<file path="config.mk">
export PLATFORM = asap7
export DESIGN_NAME = hazard_ctrl
export DESIGN_NICKNAME = d
export VERILOG_FILES = /design/src/rtl/hz_pkg.sv /design/src/rtl/hz_md_timer.sv /design/src/rtl/hazard_ctrl.sv
export SDC_FILE = /design/constraint.sdc
export NUM_CORES = 1
export LEC_CHECK = 0
export ABC_AREA = 1
export BUFFER_PORTS_ARGS = -buffer_cell BUFx2_ASAP7_75t_R
export CORE_MARGIN = 1.5
export CORE_UTILIZATION = 54
export CORNER = TC
export CTS_CLUSTER_SIZE = 28
export DETAILED_ROUTE_END_ITERATION = 10
export HOLD_SLACK_MARGIN = 12.0
export PLACE_DENSITY = 0.85
export REMOVE_ABC_BUFFERS = 1
export SYNTH_ARGS = -nofsm -noshare
export SYNTH_HDL_FRONTEND = slang
export SYNTH_SLANG_ARGS = --single-unit
</file>
<file path="constraint.sdc">
# times in ps, capacitances in fF
create_clock -name clk -period 560 [get_ports clk]
set_input_delay 28 -clock clk [delete_from_list [all_inputs] [get_ports clk]]
set_output_delay 28 -clock clk [all_outputs]
set_load 0.5 [all_outputs]
</file>
<file path="src/rtl/hz_pkg.sv">
// Shared hazard-control definitions: HzCtrl command codes, FSM states, command bundle.
// The HzCtrl codes are also consumed by the PC, IF/ID and ID/EX pipeline registers.
// Code 2'b11 is reserved and never produced.
package hz_pkg;

  localparam logic [1:0] HZ_NORMAL = 2'b00;
  localparam logic [1:0] HZ_FLUSH  = 2'b01;
  localparam logic [1:0] HZ_STALL  = 2'b10;

  typedef enum logic {
    RUN     = 1'b0,
    MD_WAIT = 1'b1
  } hz_state_e;

  // One HzCtrl command per controlled pipeline register.
  typedef struct packed {
    logic [1:0] pc;
    logic [1:0] if_id;
    logic [1:0] id_ex;
  } hz_cmd_t;

  function automatic hz_cmd_t hz_cmd(input logic [1:0] pc,
                                     input logic [1:0] if_id,
                                     input logic [1:0] id_ex);
    hz_cmd_t c;
    c.pc    = pc;
    c.if_id = if_id;
    c.id_ex = id_ex;
    return c;
  endfunction

endpackage

</file>
<file path="src/rtl/hz_md_timer.sv">
// MULT/DIV occupancy down-counter: load, decrement-while-nonzero, clear; zero flag.
// Latency: count updates one cycle after load/dec/clr; zero_o is combinational from the count.
// No backpressure; clear beats load, load beats decrement, decrement never wraps.
module hz_md_timer #(
  parameter int W = 3
) (
  input  logic         clk,
  input  logic         rst,
  input  logic         clr_i,
  input  logic         load_i,
  input  logic [W-1:0] load_val_i,
  input  logic         dec_i,
  output logic         zero_o
);

  logic [W-1:0] cnt_q;
  logic [W-1:0] cnt_d;

  // Next count: clear has priority, decrement is blocked at zero so the counter never wraps.
  always_comb begin
    cnt_d = cnt_q;
    if (clr_i) begin
      cnt_d = '0;
    end else if (load_i) begin
      cnt_d = load_val_i;
    end else if (dec_i && (cnt_q != '0)) begin
      cnt_d = cnt_q - W'(1);
    end
  end

  // Count register, cleared asynchronously.
  always_ff @(posedge clk or posedge rst) begin
    if (rst) begin
      cnt_q <= '0;
    end else begin
      cnt_q <= cnt_d;
    end
  end

  assign zero_o = (cnt_q == '0);

endmodule

</file>
<file path="src/rtl/hazard_ctrl.sv">
// Pipeline hazard controller: load-use stall, EX redirect flush, ID jump flush, multi-cycle MULT/DIV stall.
// Latency: HzCtrl outputs are Mealy (same cycle as inputs); md_busy and counters are registered.
// No handshake; stall is expressed through the HzCtrl codes. Optional HZ_PERF_CNT_EN adds stall/flush counters.
module hazard_ctrl
  import hz_pkg::*;
#(
  parameter int MD_LAT = 8   // MULT/DIV occupancy in ID, in cycles; must be >= 2
`ifdef HZ_PERF_CNT_EN
  ,
  parameter int CNT_W  = 32
`endif
) (
  input  logic       clk,
  input  logic       rst,
  input  logic [4:0] id_rs_addr,
  input  logic [4:0] id_rt_addr,
  input  logic       id_uses_rt,
  input  logic       id_jump,
  input  logic       id_md_start,
  input  logic       ex_memrd,
  input  logic [4:0] ex_rt_addr,
  input  logic       ex_redirect,
  output logic [1:0] pc_hz,
  output logic [1:0] if_id_hz,
  output logic [1:0] id_ex_hz,
  output logic       md_busy
`ifdef HZ_PERF_CNT_EN
  ,
  output logic [CNT_W-1:0] stall_cnt,
  output logic [CNT_W-1:0] flush_cnt
`endif
);

  localparam int MD_W = (MD_LAT > 2) ? $clog2(MD_LAT) : 1;
  // The first stalled cycle is spent in RUN, so MD_WAIT counts the remaining MD_LAT-2 stalls.
  localparam logic [MD_W-1:0] MD_LOAD = MD_W'(MD_LAT - 2);

  hz_state_e state_q;
  hz_state_e state_d;
  hz_cmd_t   cmd;
  logic      load_use;
  logic      md_clr;
  logic      md_load;
  logic      md_dec;
  logic      md_zero;

  // A load in EX whose destination is a live source of the ID instruction; $zero never creates a hazard.
  assign load_use = ex_memrd && (ex_rt_addr != 5'd0) &&
                    ((ex_rt_addr == id_rs_addr) ||
                     (id_uses_rt && (ex_rt_addr == id_rt_addr)));

  // Priority-ordered command selection and FSM next-state.
  always_comb begin
    cmd     = hz_cmd(HZ_NORMAL, HZ_NORMAL, HZ_NORMAL);
    state_d = state_q;
    md_clr  = 1'b0;
    md_load = 1'b0;
    md_dec  = 1'b0;
    if (ex_redirect) begin
      // Redirect kills everything younger, including an MD op sitting in ID.
      cmd     = hz_cmd(HZ_NORMAL, HZ_FLUSH, HZ_FLUSH);
      state_d = RUN;
      md_clr  = 1'b1;
    end else if (state_q == MD_WAIT) begin
      if (!md_zero) begin
        cmd    = hz_cmd(HZ_STALL, HZ_STALL, HZ_FLUSH);
        md_dec = 1'b1;
      end else begin
        // Advancing cycle: the MD op moves to EX; a new id_md_start is not looked at here.
        state_d = RUN;
      end
    end else if (load_use) begin
      // Single-cycle stall: EX holds a bubble next cycle, so the compare clears by itself.
      cmd = hz_cmd(HZ_STALL, HZ_STALL, HZ_FLUSH);
    end else if (id_md_start) begin
      cmd     = hz_cmd(HZ_STALL, HZ_STALL, HZ_FLUSH);
      state_d = MD_WAIT;
      md_load = 1'b1;
    end else if (id_jump) begin
      cmd = hz_cmd(HZ_NORMAL, HZ_FLUSH, HZ_NORMAL);
    end
  end

  // FSM state register; reset returns to RUN immediately, aborting any MD sequence.
  always_ff @(posedge clk or posedge rst) begin
    if (rst) begin
      state_q <= RUN;
    end else begin
      state_q <= state_d;
    end
  end

  hz_md_timer #(
    .W (MD_W)
  ) u_md_timer (
    .clk        (clk),
    .rst        (rst),
    .clr_i      (md_clr),
    .load_i     (md_load),
    .load_val_i (MD_LOAD),
    .dec_i      (md_dec),
    .zero_o     (md_zero)
  );

  // Outputs are forced to NORMAL while reset is held so no stale command leaks out.
  assign pc_hz    = rst ? HZ_NORMAL : cmd.pc;
  assign if_id_hz = rst ? HZ_NORMAL : cmd.if_id;
  assign id_ex_hz = rst ? HZ_NORMAL : cmd.id_ex;
  assign md_busy  = (state_q == MD_WAIT);

  // Jump and MD start together is a decoder bug; MD wins in the priority chain above.
  always_ff @(posedge clk) begin
    if (!rst) begin
      assert (!(id_jump && id_md_start));
    end
  end

`ifdef HZ_PERF_CNT_EN
  localparam logic [CNT_W-1:0] CNT_MAX = {CNT_W{1'b1}};

  logic [CNT_W-1:0] stall_cnt_q;
  logic [CNT_W-1:0] flush_cnt_q;

  // Saturating event counters for PC stalls and IF/ID flushes.
  always_ff @(posedge clk or posedge rst) begin
    if (rst) begin
      stall_cnt_q <= '0;
      flush_cnt_q <= '0;
    end else begin
      if ((pc_hz == HZ_STALL) && (stall_cnt_q != CNT_MAX)) begin
        stall_cnt_q <= stall_cnt_q + CNT_W'(1);
      end
      if ((if_id_hz == HZ_FLUSH) && (flush_cnt_q != CNT_MAX)) begin
        flush_cnt_q <= flush_cnt_q + CNT_W'(1);
      end
    end
  end

  assign stall_cnt = stall_cnt_q;
  assign flush_cnt = flush_cnt_q;
`endif

endmodule
</file>
Word-level counts from Yosys, hierarchy flattened
Cells that the tools add are included.
{ "totals": {"ff_bits": 4, "inputBits": 22, "out_inout_bits": 7, "word_cells": 36} }
{ "op_classes": {"n_addsub": 1, "n_eq_ne": 2, "n_mux": 22, "n_reduce_logical": 9} }
{ "ops": {"columns": ["operator", "count"], "rows": [
  ["$mux 6", 5],
  ["$mux 3", 4],
  ["$eq 5x5->1", 2],
  ["$mux 1", 10],
  ["$mux 2", 3],
  ["$reduce_bool 3->1", 2],
  ["$reduce_bool 5->1", 1],
  ["$logic_and 1x1->1", 4],
  ["$logic_not 3->1", 1],
  ["$sub 3x1->3 const B", 1],
  ["$logic_or 1x1->1", 1]
]} }

Longest topological paths before layout
Gate-level depths: netlist of run 1.
{ "depth": {"word_depth": 9, "mapped_depth": 8, "depth_no_buf": 8} }

Hierarchy
A second synthesis of run 1 with hierarchy kept.
{ "hier_totals": {"hier_cells": 103, "hier_area_um2": 11.766} }
{ "modules_own_cells": {"columns": ["mod", "n_inst", "cells_each", "area_each_um2", "seq_area_each_um2"], "rows": [
  ["hazard_ctrl", 1, 65, 7.203, 0.379],
  ["hz_md_timer", 1, 38, 4.564, 1.137]
]} }

Worst setup path before layout of run 1
No wires, ideal clock.
{ "synth_path": {"kind": "register -> register", "startpoint": "register u_md_timer.cnt_q[0]", "endpoint": "register u_md_timer.cnt_q[1]", "setup_ps": 22.4, "arrival_ps": 196.9, "t_required_ps": 537.6, "slack_ps": 340.7, "stages_incl_launch_ff": 7, "path_buffers": 0, "synth_period_minus_slack_ps": 219.3, "cell_sequence": "DFFASRHQNx1 AND2x2 AO21x1 INVx1 AOI21x1 NAND3x1 NAND2x2"} }
{ "synth_via": {"elab_chain_cells": 6, "elab_cells_between_ends": 11, "classes_between": "add/sub (1); mux (6); reduce/logical (4)"} }
{ "synth_rtl": {"columns": ["element", "line_no", "source"], "rows": [
  ["from (decl)", "hz_md_timer.sv:16", "logic [W-1:0] cnt_q;"],
  ["from (signal assigned)", "hz_md_timer.sv:36", "cnt_q <= cnt_d;"],
  ["branches (longest 6 deep; another with $sub 3x1->3)", null, null]
]} }
Several ways; the timed one is not identified. The select of a mux whose other input is x is not followed.
A chain may end at the register's enable or synchronous reset.

Final worst setup path of run 1
{ "layout_path": {"startpoint": "register u_md_timer.cnt_q[0]", "endpoint": "output port id_ex_hz[0]"} }
{ "layout_via": {"elab_chain_cells": 5} }
{ "layout_rtl": {"columns": ["element", "line_no", "source"], "rows": [
  ["$logic_not 3->1", "hz_md_timer.sv:40", "assign zero_o = (cnt_q == '0);"],
  ["$mux 6", "hazard_ctrl.sv:65", "if (!md_zero) begin"],
  ["$mux 6", "hazard_ctrl.sv:64", "end else if (state_q == MD_WAIT) begin"],
  ["$mux 6", "hazard_ctrl.sv:59", "if (ex_redirect) begin"],
  ["$mux 2", "hazard_ctrl.sv:108", "assign id_ex_hz = rst ? HZ_NORMAL : cmd.id_ex;"],
  ["to (decl)", "hazard_ctrl.sv:25", "output logic [1:0] id_ex_hz,"]
]} }
Every way passes these cells.

==> flow_summary.toml, run 1 <==
[critical_path]
worst_setup_path_start_kind = "flop"
r2r_start = "u_md_timer.cnt_q[0]"
crit_path_leading_delay_family = "simple AND/OR/NAND/NOR gates"
end_kind = "primary output"
timing.critical_path.required_ps = 532
reg_to_reg_slack_setup_ps = 328
crit_chain = "AND2x2 > AND3x1 > OR3x1 > OAI22x1 > BUFx2"
worstSetupEndpoint = "id_ex_hz[0]"
worst_setup_path_startpoint = "u_md_timer.cnt_q[0]"
path_max_fanout = 4
cpPeakStageDelay_ps = 74
reg2regPathDepth = 6
path_depth = 5
critical_path.slowest_cell = "DFFASRHQNx1"
critical_path_buf_inv_count = 1
critPathArrivalTime_ps = 232
regToRegEndpoint = "u_md_timer.cnt_q[2]"
criticalPathCategory = "flop to primary output"

[final_layout]
diodes = 0
nNetsFinal = 140
area_delta_synth_final_pct = 28.4
fin_util = 0.770
drive_gt1_frac = 0.483

[logic_synthesis]
syn-instance-count = 85
yosys-top-cells-area = "DFFASRHQNx1 14%, XOR2x2 14%, NAND3x1 11%"
synth.lib_cells_used.distinct = 25
yosysWarnings = 1
synth_top_area_share = 0.143
post-synth-top-area-cell = "DFFASRHQNx1"
avgSynthCellArea_sq_um = 0.125
synthesis.area_sq_um = 10.6
ys_seq_elements = 4
ys_seq_area_frac = 0.143

[status]
status = "finished clean"

[floorplanning]
dieArea_sq_um = 55.2
fp-row-count = 15
initial_utilization = 0.599
die_w_um = 7.43
placeableCoreArea_sq_um = 17.7
design.portCount = 29
dieHeight_um = 7.43

[global_route]
overflow_left_after_global_routing = 0
grtUsageTotal = 0.0471
first_global_vias = 801
grt_start_max_net_pins = 9
grt_first_pass_wirelength_um = 346

[power]
sw_frac_of_total = 0.421
power_per_cell_area_nw_per_um2 = 3610
p_clk_frac = 0.180
power.combinational.fraction = 0.612
power.switching_uw = 20.7
leakage_nw = 8.97
vdd_drop_max_mv = 1.13
seqPwrFrac = 0.208
p_int_uw = 28.5

[sta]
final_cycle_share = 0.464
timing.final.crit_period_ps = 260
slew_headroom = 0.831
maxSlewViolCount = 0
worst_slew_pin_slew_ps = 54.0
hold_viol = 0
max_clock_freq_ghz = 3.85
report.final.setup_viol = 0
unrepaired_setup_endpoints_after_global_routing = "no"
clock-skew-final_ps = 1.96
totalNegativeSetupSlack_ps = 0

[drt]
drt_iter0_drc = 9
drt_pass1_iterations = 2
drt-vias-per-instance = 5.36
m4_length_um = 20
m3WireLength_um = 82
vias = 783
wl_um = 198
postRouteAntennaNets = 0
drc = 0
detail_route.wl_per_cell_um = 1.36
drt-m2-wl_um = 73

[min_path]
hold_depth = 2
min_from = "ex_redirect"
hp-class = "primary input to flop"

[cts]
cts_repair_resize_count = 0
cts_setup_buffers = 0
clockRootBuffer = "BUFx2"
clock_sink_count = 4
hold_buffers = 1
clock_latency_ps = 35
cts_htree_levels = 1
cts_tree = "built"
ctsLongestPathBuffers = 2
clock_pin_slew_reported_for_the_worst_setup_and_hold_paths_after_clock_tree_synthesis_ps = 11
cts_buffers = 3

[placed_design]
dpl_wire_length_um = 183
routabilityCongestion = 0.479
io_buffers = 26

[run]
maxCapViolCount = 0
worst reg2reg max path: cells and delay by family, from the launching register on:
family                 cells  stage delay [ps]
AO/OA/AOI/OAI              2               57
buffers and inverters      1               13
flip-flops                 1               72
AND/OR/NAND/NOR            3               72
through the flow:
step	hold slack, ps	cells	power [mW]	instance area (sq um)	setup WS, ps
6_report	13.7	146	0.0492	13.6	300
5_1_grt	13.4	146	0.0514	13.6	294
4_1_cts	13.1	146	0.0494	13.6	301
3_5_place_dp	43.9	142	0.0403	13.3	310
3_3_place_gp	42.7	142	0.0399	13.3	312
2_1_floorplan	16.4	86	0.0334	10.6	341
how the worst min path moves through the flow:
stage / slack [ps] / to
after global routing: 13 / md_busy
after CTS: 13 / md_busy
final: 14 / md_busy
after global placement: 43 / md_busy
after floorplan: 16 / md_busy
after detailed placement: 44 / md_busy
synthesized netlist by cell type, drive strengths merged:
| library cell | number |
|---|---|
| INV | 12 |
| XOR2 | 11 |
| NOR2 | 10 |
| XNOR2 | 8 |
| NAND2 | 7 |
| NAND3 | 7 |
| OAI21 | 7 |
| DFFASRHQN | 4 |
| AND2 | 3 |
| AOI21 | 3 |
| BUF | 3 |
| AND3 | 2 |
| AO21 | 2 |
| OR3 | 2 |
| NOR3 | 1 |
| OAI22 | 1 |
| TIEHI | 1 |
| TIELO | 1 |
state kept, by name, indices dropped and copies added (netlist names):
register / flops
u_md_timer.cnt_q: 3
md_busy: 1
power groups by stage:
stage	registers (mW)	clock network (mW)	logic (mW)
floorplan	0.0101	0	0.0233
global placement	0.0103	0	0.0296
detailed placement	0.0103	0	0.0300
CTS	0.0102	0.00891	0.0302
global route	0.0104	0.00949	0.0315
finish	0.0102	0.00887	0.0301
cells by family after synthesis:
logic type      after synthesis  synth area share
other cells                   2           0.00824
simple gates                 32             0.342
xor+xnor                     19             0.293
buf+inv                      15            0.0728
flops                         4             0.143
compound gates               13             0.141
per-layer routing:
| metal | GRT usage | share of wire | up-vias |
|---|---|---|---|
| M5 | 0.0331 | 0.11 | 0 |
| M3 | 0.0870 | 0.41 | 49 |
| M2 | 0.0903 | 0.37 | 399 |
| M4 | 0.0217 | 0.10 | 20 |
| M6 | 0 | 0 | 0 |
| M1 | - | - | 315 |
| M7 | 0 | 0 | - |
cell type report:
class | instances | area (sq um)
multi-input combinational | 64 | 8.24
fill | 105 | 4.08
timing repair buffer | 27 | 1.97
sequential | 4 | 1.52
tap | 30 | 0.875
inverter | 12 | 0.554
tie | 6 | 0.262
clock buffer | 3 | 0.219
cells in the final DEF, fill, tap and decap left out, drive strengths merged:
cell | Yosys | layout
NAND3 | 7 | 7
OR3 | 2 | 2
DFFASRHQN | 4 | 4
XNOR2 | 8 | 8
OAI22 | 1 | 1
TIEHI | 1 | 4
NOR3 | 1 | 1
NOR2 | 10 | 10
INV | 12 | 12
BUF | 3 | 30
OAI21 | 7 | 7
AO21 | 2 | 2
XOR2 | 11 | 11
AOI21 | 3 | 3
AND3 | 2 | 2
AND2 | 3 | 3
TIELO | 1 | 2
NAND2 | 7 | 7
No activity file was read; power rests on OpenSTA's default activity.
==> run 2, diff against run 1 <==
--- a/config.mk
+++ b/config.mk
@@ -8,12 +8,12 @@
 export ABC_AREA = 1
 export BUFFER_PORTS_ARGS = -buffer_cell BUFx2_ASAP7_75t_R
 export CORE_MARGIN = 1.5
-export CORE_UTILIZATION = 54
+export CORE_UTILIZATION = 50
 export CORNER = TC
 export CTS_CLUSTER_SIZE = 28
 export DETAILED_ROUTE_END_ITERATION = 10
 export HOLD_SLACK_MARGIN = 12.0
-export PLACE_DENSITY = 0.85
+export PLACE_DENSITY = 0.8
 export REMOVE_ABC_BUFFERS = 1
 export SYNTH_ARGS = -nofsm -noshare
 export SYNTH_HDL_FRONTEND = slang
==> constraint.sdc (replaced) <==
# times in ps, capacitances in fF
create_clock -name clk -period 270 [get_ports clk]
set_input_delay 13.5 -clock clk [delete_from_list [all_inputs] [get_ports clk]]
set_output_delay 13.5 -clock clk [all_outputs]
set_load 0.5 [all_outputs]
==> flow_summary.toml, run 2 (same netlist as run 1, synthesis figures left out) <==
[cts]
clock_latency_ps = 34
cts_repair_resize_count = 0
cts_buffers = 3
clock_pin_slew_reported_for_the_worst_setup_and_hold_paths_after_clock_tree_synthesis_ps = 10
ctsLongestPathBuffers = 2
cts_tree = "built"
cts_htree_levels = 1
clockRootBuffer = "BUFx2"
clock_sink_count = 4

[global_route]
overflow_left_after_global_routing = 0
grt_start_max_net_pins = 9
grtUsageTotal = 0.0437
first_global_vias = 790
grt_first_pass_wirelength_um = 327

[power]
leakage_nw = 9.11
power_per_cell_area_nw_per_um2 = 7360
vdd_drop_max_mv = 1.89

[final_layout]
area_delta_synth_final_pct = 30.4
most-common-layout-cells = "32 x BUFx2, 10 x INVx1, 9 x NOR2x1, 9 x XOR2x2"
diodes = 0
mostFrequentLayoutCell = "BUFx2"
drive_gt1_frac = 0.492
largest_register_ffs = 3
final.fill_count = 117
max_flop_register = "u_md_timer.cnt_q"
nNetsFinal = 142

[critical_path]
critical_path_buf_inv_count = 1
criticalPathCategory = "flop to primary output"
crit_path_leading_delay_family = "simple AND/OR/NAND/NOR gates"
critical_path.slowest_cell = "DFFASRHQNx1"
crit_chain = "AND2x2 > AND3x1 > OR3x1 > OAI22x1 > BUFx2"
cpPeakStageDelay_ps = 74
path_max_fanout = 4
worst_setup_path_start_kind = "flop"
end_kind = "primary output"
timing.critical_path.required_ps = 257
critPathArrivalTime_ps = 229

[drt]
wl_um = 194
vias = 773
drt_iter0_drc = 2
drt_pass1_iterations = 2
drt-vias-per-instance = 5.15
detail_route.wl_per_cell_um = 1.29
postRouteAntennaNets = 0
drc = 0

[sta]
report.final.setup_viol = 0
totalNegativeSetupSlack_ps = 0
worst_slew_pin_slew_ps = 52.4
unrepaired_setup_endpoints_after_global_routing = "no"
max_clock_freq_ghz = 4.12
maxSlewViolCount = 0
final_cycle_share = 0.898
slew_headroom = 0.836
timing.final.crit_period_ps = 242
hold_viol = 0
clock-skew-final_ps = 1.50
worst_hold_slack_ps = 16.5

[placed_design]
io_buffers = 26
routabilityCongestion = 0.467
dpl_wire_length_um = 179

[floorplanning]
placeableCoreArea_sq_um = 19.8
design.portCount = 29
die_w_um = 7.61
initial_utilization = 0.535
fp-row-count = 16
dieArea_sq_um = 57.9
dieHeight_um = 7.61

[run]
maxCapViolCount = 0

[min_path]
hp-class = "primary input to flop"

[status]
status = "finished clean"
## run 2: report_power, final
| part | internal (mW) | total [mW] | leakage [nW] | switching [mW] |
|---|---|---|---|---|
| logic | 0.0309 | 0.0626 | 8.27 | 0.0318 |
| registers | 0.0175 | 0.0213 | 0.638 | 0.00384 |
| clock network | 0.0112 | 0.0179 | 0.205 | 0.00672 |
| total | 0.0595 | 0.102 | 9.11 | 0.0423 |
## run 2: final timing paths
kind                            slack [ps]  cells past startpoint             endpoint                 from
worst max-delay path                    28                      5          id_ex_hz[0]  u_md_timer.cnt_q[0]
worst min-delay path                    17                      3              md_busy          ex_redirect
worst max register to register          39                      6  u_md_timer.cnt_q[2]  u_md_timer.cnt_q[0]
worst min register to register          68                      1  u_md_timer.cnt_q[0]  u_md_timer.cnt_q[0]
max in group asynchronous              226                      4  u_md_timer.cnt_q[2]                  rst
min in group asynchronous               29                      4  u_md_timer.cnt_q[1]                  rst
## run 2: stage by stage
step | instances | worst slack [ps] | utilization | instance area (sq um) | power [mW]
final | 150 | 27.5 | 0.698 | 13.8 | 0.102
after global routing | 150 | 20.0 | 0.698 | 13.8 | 0.106
after CTS | 150 | 26.4 | 0.698 | 13.8 | 0.102
after detailed placement | 144 | 38.6 | 0.676 | 13.4 | 0.0836
after global placement | 144 | 44.6 | 0.676 | 13.4 | 0.0826
after floorplan | 86 | 50.7 | - | 10.6 | 0.0692
## run 2: area by class of cell
cell class,instances,area (sq um),area share
Multi-Input combinational cell,64,8.24,0.595
Timing Repair Buffer,29,2.11,0.153
Sequential cell,4,1.52,0.110
Tap cell,32,0.933,0.0674
Inverter,12,0.554,0.0400
Tie cell,6,0.262,0.0190
Clock buffer,3,0.219,0.0158
## run 2: worst reg2reg max path: stages, from the launching register on
cell and delay (ps):
DFFASRHQNx1 72, AND2x2 34, AO21x1 25, INVx1 13, AOI21x1 30, NAND3x1 21
NAND2x2 16
## run 2: routing by layer
metal,track usage,share of wire,wire (um)
M7,0,0,0
M4,0.0135,0.057,11
M5,0.0333,0.13,25
M6,0,0,0
M2,0.0946,0.40,77
M3,0.0751,0.41,80
## run 2: repair_timing
action                    CTS  global route
hold endpoints to repair    6             0
setup buffers               0             0
hold buffers                3             0
